**src/rtl/mux_scan.sv**
```systemverilog
// Registered channel multiplexer with manual select and timed auto-scan.
// Optional build macro MUX_SCAN_MASK_EN adds a per-channel enable mask for scanning/selection.
module mux_scan #(
    parameter int WIDTH    = 8,
    parameter int CHANNELS = 4,
    parameter int DWELL    = 4,
    localparam int SW      = $clog2(CHANNELS)
) (
    input  logic                      clk,
    input  logic                      rst,
    input  logic                      en,
    input  logic                      mode,
    input  logic [SW-1:0]             sel,
    input  logic [CHANNELS*WIDTH-1:0] din,
`ifdef MUX_SCAN_MASK_EN
    input  logic [CHANNELS-1:0]       ch_mask,
`endif
    output logic [WIDTH-1:0]          y,
    output logic [SW-1:0]             ch,
    output logic                      valid,
    output logic                      wrap
);

    // state  | meaning
    // IDLE   | disabled, outputs held, valid low
    // MANUAL | y follows din[sel]
    // SCAN   | y walks enabled channels, DWELL cycles each
    localparam logic [1:0] S_IDLE   = 2'd0;
    localparam logic [1:0] S_MANUAL = 2'd1;
    localparam logic [1:0] S_SCAN   = 2'd2;

    localparam int CW = (DWELL > 1) ? $clog2(DWELL) : 1;
    localparam logic [CW-1:0] CNT_LOAD = CW'(DWELL - 1);

    logic [1:0]          state;
    logic [CW-1:0]       cnt;
    logic [CHANNELS-1:0] ch_en;

`ifdef MUX_SCAN_MASK_EN
    assign ch_en = ch_mask;
`else
    assign ch_en = '1;
`endif

    logic             sel_in_range;
    logic             sel_en;
    logic [WIDTH-1:0] sel_data;
    logic             cur_en;
    logic [WIDTH-1:0] cur_data;
    logic             any_en;
    logic [SW-1:0]    first_idx;
    logic [WIDTH-1:0] first_data;
    logic [SW-1:0]    next_idx;
    logic [WIDTH-1:0] next_data;
    logic             found;
    logic             wrap_step;

    always_comb begin
        sel_in_range = 1'b0;
        sel_en       = 1'b0;
        sel_data     = '0;
        cur_en       = 1'b0;
        cur_data     = '0;
        any_en       = |ch_en;
        first_idx    = '0;
        first_data   = '0;
        next_idx     = '0;
        next_data    = '0;
        found        = 1'b0;
        for (int k = 0; k < CHANNELS; k++) begin
            if (sel == SW'(k)) begin
                sel_in_range = 1'b1;
                sel_en       = ch_en[k];
                sel_data     = din[k*WIDTH +: WIDTH];
            end
            if (ch == SW'(k)) begin
                cur_en   = ch_en[k];
                cur_data = din[k*WIDTH +: WIDTH];
            end
        end
        for (int k = CHANNELS - 1; k >= 0; k--) begin
            if (ch_en[k]) first_idx = SW'(k);
        end
        // Next enabled channel above the current one; none means the scan wraps.
        for (int k = 0; k < CHANNELS; k++) begin
            if (!found && ch_en[k] && (SW'(k) > ch)) begin
                next_idx = SW'(k);
                found    = 1'b1;
            end
        end
        wrap_step = !found;
        if (!found) next_idx = first_idx;
        for (int k = 0; k < CHANNELS; k++) begin
            if (first_idx == SW'(k)) first_data = din[k*WIDTH +: WIDTH];
            if (next_idx == SW'(k))  next_data  = din[k*WIDTH +: WIDTH];
        end
    end

    always_ff @(posedge clk or posedge rst) begin
        if (rst) begin
            state <= S_IDLE;
            cnt   <= '0;
            y     <= '0;
            ch    <= '0;
            valid <= 1'b0;
            wrap  <= 1'b0;
        end else begin
            wrap <= 1'b0;
            if (!en) begin
                state <= S_IDLE;
                valid <= 1'b0;
            end else if (!mode) begin
                state <= S_MANUAL;
                if (sel_en) begin
                    ch    <= sel;
                    y     <= sel_data;
                    valid <= 1'b1;
                end else begin
                    valid <= 1'b0;
                    if (!sel_in_range) y <= '0;
                end
            end else begin
                state <= S_SCAN;
                if (!any_en) begin
                    valid <= 1'b0;
                end else if (state != S_SCAN) begin
                    ch    <= first_idx;
                    y     <= first_data;
                    valid <= 1'b1;
                    cnt   <= CNT_LOAD;
                end else if ((cnt == '0) || !cur_en) begin
                    ch    <= next_idx;
                    y     <= next_data;
                    valid <= 1'b1;
                    wrap  <= wrap_step;
                    cnt   <= CNT_LOAD;
                end else begin
                    y     <= cur_data;
                    valid <= 1'b1;
                    cnt   <= cnt - CW'(1);
                end
            end
        end
    end

endmodule

```
**config.mk**
```make
export PLATFORM = asap7
export DESIGN_NAME = mux_scan
export DESIGN_NICKNAME = d
export VERILOG_FILES = /design/src/rtl/mux_scan.sv
export SDC_FILE = /design/constraint.sdc
export NUM_CORES = 1
export LEC_CHECK = 0
export BUFFER_PORTS_ARGS = -buffer_cell BUFx2_ASAP7_75t_R
export CAP_MARGIN = 40
export CORE_ASPECT_RATIO = 0.6
export CORE_MARGIN = 1
export CORE_UTILIZATION = 45
export CORNER = WC
export CTS_CLUSTER_SIZE = 20
export DETAILED_ROUTE_END_ITERATION = 16
export PLACE_DENSITY = 0.82
export SLEW_MARGIN = 10
export SYNTH_ARGS = -nofsm -noshare
export SYNTH_HDL_FRONTEND = slang
export SYNTH_SLANG_ARGS = --single-unit
```
**constraint.sdc**
```tcl
# times in ps, capacitances in fF
create_clock -name clk -period 450 [get_ports clk]
set_input_delay 45 -clock clk [delete_from_list [all_inputs] [get_ports clk]]
set_output_delay 45 -clock clk [all_outputs]
set_load 3 [all_outputs]
```
==> results.tsv, run 1 <==
stage	metric	value	unit
clock_tree	htreeDepth	1	
finish	drive_gt1_frac	0.422	
timing	period_needed	386	ps
floorplan	die_w	11.5	um
worst_setup_path	r2r_cells	5	
global_route	grtUsageTotal	0.0837	
drt	first_iter_violations	69	
clock_tree	cts_buffers	3	
drt	ant_nets	0	
timing	slew_headroom	0.297	
run_status	status	finished clean	
floorplan	die_height	7.72	um
worst_setup_path	r2r_slack	64	ps
finish	layout_commonest_cell	BUFx2	
worst_setup_path	worstSetupStartpointType	register	
worst_setup_path	path_max_fanout	10	
synth	synth_warnings	1	
min_path	hp-class	input pin to register	
timing	setup_tns	0	ps
floorplan	dieArea	88.9	um2
placed_design	gp_congestion	0.541	
timing	worst_slack	63.9	ps
floorplan	num_io_pins	50	
clock_tree	clk_latency	67	ps
finish	finalNonFillerCells	317	
clock_tree	cts_tree	done	
worst_setup_path	arrival	429	ps
placed_design	place_area	28.9	um2
timing	tightestPinTransition	225	ps
finish	multi_input_area	15.5	um2
finish	fin_area	29.4	um2
worst_setup_path	worstPathRequired	493	ps
synth	ys_seq_area_frac	0.247	
finish	areaGrowthSynthToFinish	19.9	%
pwr	power.density	3760	nW/um2
synth	ys_ff_latch	16	
timing	final.setup_skew	6.09	ps
timing	setup_viol	0	
worst_setup_path	crit_start	cnt[0]$_DFFE_PP0P_	
synth	synth.distinct_cells	27	
clock_tree	cts_max_path_buffers	2	
timing	drv_slew	0	
drt	vias_per_cell	7.19	
min_path	min_path_cells	2	
worst_setup_path	reg2reg_from	cnt[0]$_DFFE_PP0P_	
clock_tree	clock-root-buffer	BUFx2	
timing	max_freq	2.59	GHz
global_route	grt_max_degree	30	
floorplan	core.rowCount	20	
placed_design	hpwl	477	um
worst_setup_path	reg2reg_to	y[5]$_DFFE_PP0P_	
run	cap_viol_max_count	0	
drt	avgRoutedWirePerCell	1.93	um
timing	hold-worst-slack	18.2	ps
pwr	peakVddDrop	1540	uV
synth	synth_area_per_cell	0.113	um2
pwr	p_leak	275	nW
finish	fin_nets	316	
drt	drc	0	
clock_tree	cts_resized	0	
min_path	hp-start	en	
clock_tree	path_clk_slew	44	ps
timing	finalHoldViolations	0	
placed_design	numPortBuffers	49	
worst_setup_path	cp-end-kind	register	
placed_design	post-place-ws	69.6	ps
clock_tree	clock-sinks	16	
drt	drt_wl_total	611	um
global_route	grt_first_pass_wirelength	966	um
drt	dr_total_vias	2280	
floorplan	initial_utilization	0.480	
placed_design	placed_cells	312	
clock_tree	post-cts-setup-buffers	0	
finish	antenna_cells	0	
floorplan	coreArea	51.0	um2
timing	rsz0062_at_grt	false	
global_route	overflow	0	
finish	fill_cells	309	
finish	register_area	6.07	um2
drt	firstDrtPassIters	4	
finish	layout_common_cells	54 x BUFx2, 33 x INVx1, 25 x AO21x1	
synth	syn_inst	217	
timing	finalCritPeriodShare	0.858	
min_path	hold_end	valid$_DFF_PP0_	
worst_setup_path	crit_type	register to register	
synth	synth_area	24.5	um2
global_route	grt_pass1_vias	2143	
==> per-stage QoR <==
step	util	power, W
2_1_floorplan	-	0.0000779
3_3_place_gp	0.567	0.0000881
3_5_place_dp	0.567	0.0000887
4_1_cts	0.576	0.000111
5_1_grt	0.576	0.000114
6_report	0.576	0.000111
==> kinds of logic after synthesis <==
kind of cell           after synthesis  share of synthesized area
flip-flops                          16                      0.247
other                                1                    0.00178
AND/OR/NAND/NOR                     68                      0.249
AO/OA/AOI/OAI                       85                      0.383
buffers and inverters               47                      0.118
==> where the power goes <==
group / switching, W / internal [W] / leakage, nW
registers: 0.00000227 / 0.0000310 / 39.7
logic: 0.0000279 / 0.0000269 / 229
clock network: 0.0000111 / 0.0000112 / 6.13
==> how the worst max path moves through the flow <==
stage / endpoint / slack, ps / cells after the start
floorplan: y[5]$_DFFE_PP0P_ / 85 / 5
global placement: y[5]$_DFFE_PP0P_ / 74 / 5
detailed placement: y[5]$_DFFE_PP0P_ / 70 / 5
CTS: y[5]$_DFFE_PP0P_ / 64 / 5
global route: y[3]$_DFFE_PP0P_ / 52 / 5
finish: y[5]$_DFFE_PP0P_ / 64 / 5
==> sequential cells by signal, indices dropped and copies added (netlist names) <==
name / cells
ch: 2
y: 8
cnt: 2
valid: 1
state: 2
wrap: 1
==> cells in the mapped netlist, drive strengths merged <==
library cell / instances / area [um2]
TIEHI: 1 / 0.0437
AO221: 6 / 0.875
NOR2: 2 / 0.175
AND2: 19 / 1.66
AO21: 25 / 2.19
DFFASRHQN: 16 / 6.07
AOI211: 1 / 0.175
OA21: 10 / 1.02
AND3: 3 / 0.262
NAND2: 24 / 2.22
AO22: 2 / 0.262
AOI22: 3 / 0.437
AND4: 3 / 0.306
OA211: 19 / 2.22
AO32: 8 / 0.933
BUF: 12 / 1.31
INV: 35 / 1.59
OAI21: 7 / 0.816
OR3: 9 / 0.787
OR2: 8 / 0.700
AOI21: 4 / 0.467
==> metal layers <==
layer	vias up	wire, um	global-route usage
M2	1187	232	0.196
M3	204	263	0.156
M7	-	0	0
M5	0	25	0.0225
M4	27	90	0.0356
M1	862	-	-
M6	0	0	0
==> area by class of cell <==
cell class                 instances  area share
clock buffer                       4      0.0134
inverter                          35      0.0541
multi-input combinational        153       0.527
sequential                        16       0.206
tap                               40      0.0397
tie                               16      0.0238
timing repair buffer              53       0.135
==> repair_timing <==
action / CTS / global route
setup endpoints to repair: 0 / 0
hold buffers: 1 / 0
hold endpoints to repair: 1 / 0
==> worst max-delay path, cell delays in order (launching register included) <==
cell and delay [ps]:
DFFASRHQNx1 138, NAND2x2 60, AND3x1 58, AO32x1 43, OA211x2 39, OR3x1 24
(Power assumes the default switching activity.)
==> inputs of run 2 (changes only) <==
MAX_ROUTING_LAYER = M5   (was not set)
==> results.tsv, run 2 (same netlist as run 1, synthesis figures left out) <==
stage	metric	value	unit	change
drt	firstDrtPassIters	4		unchanged
drt	ant_nets	0		unchanged
finish	multi_input_area	15.5	um2	unchanged
global_route	overflow	0		unchanged
clock_tree	htreeDepth	1		unchanged
pwr	p_leak	273	nW	-0.51%
finish	drive_gt1_frac	0.422		unchanged
worst_setup_path	cp-end-kind	register		
pwr	power.density	3760	nW/um2	about the same
drt	wl_m4	77	um	-14%
floorplan	num_io_pins	50		unchanged
worst_setup_path	crit_type	register to register		
drt	vias_per_cell	7.08		-1.5%
placed_design	numPortBuffers	49		unchanged
finish	fill_cells	317		+2.6%
finish	largest_reg_flops	8		unchanged
worst_setup_path	path_max_fanout	10		unchanged
clock_tree	cts_buffers	3		unchanged
timing	tightestPinTransition	225	ps	+0.572 ps
pwr	peakVddDrop	1910	uV	+24%
drt	avgRoutedWirePerCell	1.92	um	-0.33%
timing	period_needed	390	ps	+4.41 ps
run	cap_viol_max_count	0		unchanged
floorplan	dieArea	88.9	um2	unchanged
drt	dr_total_vias	2245		-1.5%
worst_setup_path	arrival	432	ps	+3 ps
floorplan	initial_utilization	0.480		unchanged
finish	layout_commonest_cell	BUFx2		
placed_design	post-place-ws	68.6	ps	-1.07 ps
finish	register_area	6.07	um2	unchanged
timing	setup_tns	0	ps	unchanged
timing	finalCritPeriodShare	0.868		+0.00980
placed_design	place_area	28.9	um2	-0.20%
floorplan	coreArea	51.0	um2	unchanged
timing	finalHoldViolations	0		unchanged
floorplan	core.rowCount	20		unchanged
clock_tree	cts_max_path_buffers	2		unchanged
floorplan	die_w	11.5	um	unchanged
clock_tree	clock-root-buffer	BUFx2		
global_route	grt_pass1_vias	2029		-5.3%
finish	areaGrowthSynthToFinish	19.7	%	
placed_design	gp_congestion	0.610		+13%
timing	drv_slew	0		unchanged
finish	layout_common_cells	54 x BUFx2, 33 x INVx1, 25 x AO21x1		
placed_design	hpwl	476	um	-0.23%
finish	antenna_cells	0		unchanged
timing	setup_viol	0		unchanged
finish	fin_nets	316		unchanged
clock_tree	clock-sinks	16		unchanged
worst_setup_path	worstPathRequired	491	ps	about the same
timing	rsz0062_at_grt	false		
global_route	grtUsageTotal	0.110		+0.0261
timing	max_freq	2.56	GHz	-1.1%
global_route	grt_first_pass_wirelength	970	um	+0.41%
finish	fin_area	29.3	um2	-0.20%
timing	final.setup_skew	5.52	ps	-0.569 ps
clock_tree	clk_latency	66	ps	about the same
clock_tree	cts_tree	done		
worst_setup_path	worstSetupStartpointType	register		
min_path	hp-class	input pin to register		
drt	drt_wl_total	609	um	-0.33%
clock_tree	path_clk_slew	45	ps	about the same
floorplan	die_height	7.72	um	unchanged
drt	wl_m3	266	um	+1.1%
global_route	grt_max_degree	30		unchanged
run_status	status	finished clean		
timing	slew_headroom	0.295		-0.00179
drt	drc	0		unchanged
timing	worst_slack	59.5	ps	-4.41 ps
clock_tree	cts_resized	0		unchanged
finish	top_register	y		
finish	fin_util	0.575		-0.00114
drt	first_iter_violations	114		+65%
drt	drt-m2-wl	245	um	+5.6%
-- run 2: changes by cell type in the layout (fill, tap and decap cells not counted) --
cell    before  now
BUFx6f       1    0
BUFx3        0    1
-- run 2: final timing paths --
path | start | end | slack, ps | depth (start not counted)
worst min-delay path | en | valid$_DFF_PP0_ | 18 | 2
worst max-delay path | cnt[0]$_DFFE_PP0P_ | y[3]$_DFFE_PP0P_ | 60 | 5
worst max register to register | cnt[0]$_DFFE_PP0P_ | y[3]$_DFFE_PP0P_ | 60 | 5
max in group asynchronous | rst | cnt[0]$_DFFE_PP0P_ | 373 | 2
worst min register to register | y[1]$_DFFE_PP0P_ | y[1]$_DFFE_PP0P_ | 107 | 2
min in group asynchronous | rst | valid$_DFF_PP0_ | 28 | 2
-- run 2: timing repair --
action	4_1_cts	5_1_grt
hold buffers	1	0
setup endpoints to repair	0	0
endpoints found under the hold margin	1	0
setup buffers	0	0
-- run 2: layout make-up --
class / count / share of cell area
flip-flops and latches: 16 / 0.207
clock buffers: 4 / 0.0134
repair buffers: 53 / 0.134
inverters: 35 / 0.0542
multi-input cells: 153 / 0.528
well taps: 40 / 0.0398
tie cells: 16 / 0.0239
-- run 2: per-layer routing --
layer | track usage | share of wire | vias to the layer above
M1 | - | - | 862
M3 | 0.152 | 0.44 | 202
M2 | 0.218 | 0.40 | 1157
M7 | - | 0 | -
M5 | 0.0205 | 0.033 | 0
M6 | - | 0 | 0
M4 | 0.0200 | 0.13 | 24
-- run 2: critical path, stage by stage, from the launching register on --
cell and delay [ps]:
DFFASRHQNx1 139, NAND2x2 60, AND2x2 56, AO32x1 43, AO221x1 33, OA21x2 33
-- run 2: metrics by stage --
stage	power (W)	hold slack [ps]	cells
after floorplan	0.0000779	26.1	232
after global placement	0.0000880	68.6	312
after detailed placement	0.0000885	69.1	312
after CTS	0.000110	15.5	317
after global routing	0.000114	13.9	317
final	0.000110	17.8	317
-- run 2: where the power goes --
group	switching, W	total, W	internal (W)
registers	0.00000225	0.0000333	0.0000310
clock network	0.0000109	0.0000221	0.0000112
logic	0.0000278	0.0000548	0.0000268
==> inputs of run 3 (changes only) <==
ABC_AREA = 1   (was not set)
ABC_CLOCK_PERIOD_IN_PS = 450   (was not set)
PLACE_DENSITY = 0.81   (was 0.82)
==> results.tsv, run 3 <==
stage	metric	value	unit	change
timing	tightestPinTransition	216	ps	-9.09 ps
clock_tree	path_clk_slew	47	ps	+3 ps
global_route	grtUsageTotal	0.116		+0.00579
synth	synth_warnings	1		unchanged
synth	synth_top_area_cell	DFFASRHQNx1		
global_route	use_m4	0.0234		+0.00335
synth	yosysMostFrequentCell	NAND2x1		
worst_setup_path	worstPathRequired	490	ps	-2 ps
worst_setup_path	critical_path.slowest_cell	DFFASRHQNx1		
min_path	hp-class	input pin to register		
worst_setup_path	crit_chain	BUFx2 > AND2x4 > AO21x1 > NAND2x1 > NAND2x1 > OAI21x1 > NAND2x1		
drt	avgRoutedWirePerCell	2.03	um	+5.9%
synth	async_reset_ff_frac	1.00		unchanged
timing	final.setup_skew	5.48	ps	-0.0434 ps
pwr	p_int	0.0000709	W	+2.8%
worst_setup_path	crit_family	flip-flops		
drt	wl_m4	77	um	unchanged
floorplan	core.rowCount	22		+10%
synth	synth_area	29.5	um2	+20%
floorplan	initial_utilization	0.477		-0.00360
floorplan	dieArea	103	um2	+16%
placed_design	gp_congestion	0.658		+8.0%
drt	drt_wl_total	720	um	+18%
drt	first_iter_violations	38		-67%
synth	syn_inst	243		+12%
synth	synth.distinct_cells	29		+7.4%
clock_tree	cts_max_path_buffers	2		unchanged
worst_setup_path	arrival	466	ps	+35 ps
clock_tree	cts_tree	done		
synth	synth_ff_type	DFFASRHQNx1		
synth	ys_ff_latch	16		unchanged
finish	top_register	y		
drt	drt-m2-wl	291	um	+19%
global_route	grt_use_m3	0.163		+0.0110
timing	drv_slew	0		unchanged
finish	largest_reg_flops	8		unchanged
drt	ant_nets	0		unchanged
global_route	overflow	0		unchanged
global_route	grt_util_m2	0.229		+0.0110
floorplan	coreArea	61.9	um2	+21%
floorplan	num_io_pins	50		unchanged
run_status	status	finished clean		
worst_setup_path	worst-path-buf-inv	1		+1
floorplan	die_w	12.5	um	+8.0%
clock_tree	cts_buffers	3		unchanged
clock_tree	clock-sinks	16		unchanged
timing	setup_viol	0		unchanged
pwr	p_leak	303	nW	+11%
finish	layout_commonest_cell	BUFx2		
worst_setup_path	crit_type	register to register		
finish	layout_common_cells	58 x BUFx2, 56 x NAND2x1, 25 x INVx1		
clock_tree	cts_resized	0		unchanged
pwr	finalPower	0.000132	W	+19%
drt	wl_m3	328	um	+23%
timing	slew_headroom	0.324		+0.0284
pwr	p_sw	0.0000605	W	+47%
placed_design	numPortBuffers	49		unchanged
placed_design	hpwl	583	um	+23%
worst_setup_path	cp-end-kind	register		
pwr	peakVddDrop	2480	uV	+30%
drt	vias_per_cell	6.97		-1.6%
synth	synth.top_cells.by_count	56 x NAND2x1, 25 x INVx1, 19 x AOI21x1, 19 x NAND3x1, 17 x AOI22x1		
synth	synth_area_per_cell	0.121	um2	+7.5%
drt	firstDrtPassIters	3		-1
finish	fin_util	0.561		-0.0141
clock_tree	clock-root-buffer	BUFx2		
finish	fill_cells	339		+6.9%
worst_setup_path	max_stage_delay	126	ps	-13 ps
worst_setup_path	crit_path_frequent_cell	NAND2x1		
global_route	grt_first_pass_wirelength	1160	um	+19%
global_route	grt_pass1_vias	2313		+14%
global_route	grt_max_degree	17		-43%
timing	setup_tns	0	ps	unchanged
timing	rsz0062_at_grt	false		
worst_setup_path	path_max_fanout	12		+2
finish	antenna_cells	0		unchanged
clock_tree	clk_latency	66	ps	about the same
finish	fin_nets	349		+10%
clock_tree	post-cts-setup-buffers	0		unchanged
synth	ys_top_cells_by_area	DFFASRHQNx1 21%, NAND2x1 17%, NAND3x1 10%		
pwr	power_frac_clock	0.169		-0.032
finish	drive_gt1_frac	0.297		-0.126
finish	areaGrowthSynthToFinish	17.6	%	
timing	hold-worst-slack	20.6	ps	+2.79 ps
worst_setup_path	worstSetupStartpointType	register		
timing	finalHoldViolations	0		unchanged
pwr	p_seq_frac	0.276		-0.026
pwr	power.density	3790	nW/um2	+0.89%
clock_tree	htreeDepth	1		unchanged
timing	max_freq	2.34	GHz	-8.5%
drt	dr_total_vias	2468		+9.9%
run	cap_viol_max_count	0		unchanged
floorplan	die_height	8.27	um	+7.2%
timing	finalCritPeriodShare	0.948		+0.0806
pwr	combPwrFrac	0.555		+0.058
global_route	busiest_layer	M2		
pwr	sw_frac_of_total	0.459		+0.0872
synth	ys_seq_area_frac	0.206		-0.0419
drt	drc	0		unchanged
synth	yosys.area.top_type_share	0.206		-0.0419
timing	period_needed	427	ps	+36.3 ps
[run 3: metal layers]
| metal | up-vias | part of all wire |
|---|---|---|
| M7 | - | 0 |
| M6 | 0 | 0 |
| M5 | 0 | 0.031 |
| M4 | 25 | 0.11 |
| M3 | 172 | 0.46 |
| M2 | 1341 | 0.40 |
| M1 | 930 | - |
[run 3: cells by family after synthesis]
family                 count (synthesis)  synth area share
buffers and inverters                 40             0.101
AO/OA/AOI/OAI                         70             0.285
other                                  1           0.00148
AND/OR/NAND/NOR                      116             0.407
flip-flops                            16             0.206
[run 3: area by class of cell]
| cell class | instances | area (um2) | area share |
|---|---|---|---|
| clock buffer | 4 | 0.394 | 0.0113 |
| inverter | 30 | 1.46 | 0.0420 |
| multi-input combinational | 186 | 20.4 | 0.588 |
| sequential | 16 | 6.07 | 0.175 |
| tap | 44 | 1.28 | 0.0370 |
| tie | 16 | 0.700 | 0.0202 |
| timing repair buffer | 58 | 4.39 | 0.126 |
[run 3: power groups by stage]
| stage | combinational, W | sequential [W] | clock [W] |
|---|---|---|---|
| floorplan | 0.0000585 | 0.0000366 | 0 |
| global placement | 0.0000719 | 0.0000370 | 0 |
| detailed placement | 0.0000728 | 0.0000371 | 0 |
| CTS | 0.0000730 | 0.0000363 | 0.0000228 |
| global route | 0.0000765 | 0.0000366 | 0.0000238 |
| finish | 0.0000731 | 0.0000363 | 0.0000222 |
[run 3: path summary, 6_finish.rpt]
kind                                         from                  to  slack [ps]  depth (start not counted)
worst min-delay path                         mode  state[0]$_DFF_PP0_          21                          2
min in group asynchronous                     rst   ch[1]$_DFFE_PP0P_          26                          2
max in group asynchronous                     rst    y[3]$_DFFE_PP0P_         377                          2
worst max register to register  ch[0]$_DFFE_PP0P_    y[6]$_DFFE_PP0P_          23                          7
worst min register to register   y[6]$_DFFE_PP0P_    y[6]$_DFFE_PP0P_         100                          3
worst max-delay path            ch[0]$_DFFE_PP0P_    y[6]$_DFFE_PP0P_          23                          7
[run 3: through the flow]
stage	cell area, um2	std cells	worst slack [ps]
5_1_grt	34.7	354	8.72
6_report	34.7	354	23.3
3_5_place_dp	34.2	349	26.7
4_1_cts	34.7	354	23.1
3_3_place_gp	34.2	349	35.0
2_1_floorplan	30.2	258	72.2
[run 3: repair_timing]
item | 4_1_cts | 5_1_grt
hold buffers | 1 | 0
endpoints found under the hold margin | 1 | 0
setup endpoints to repair | 0 | 0
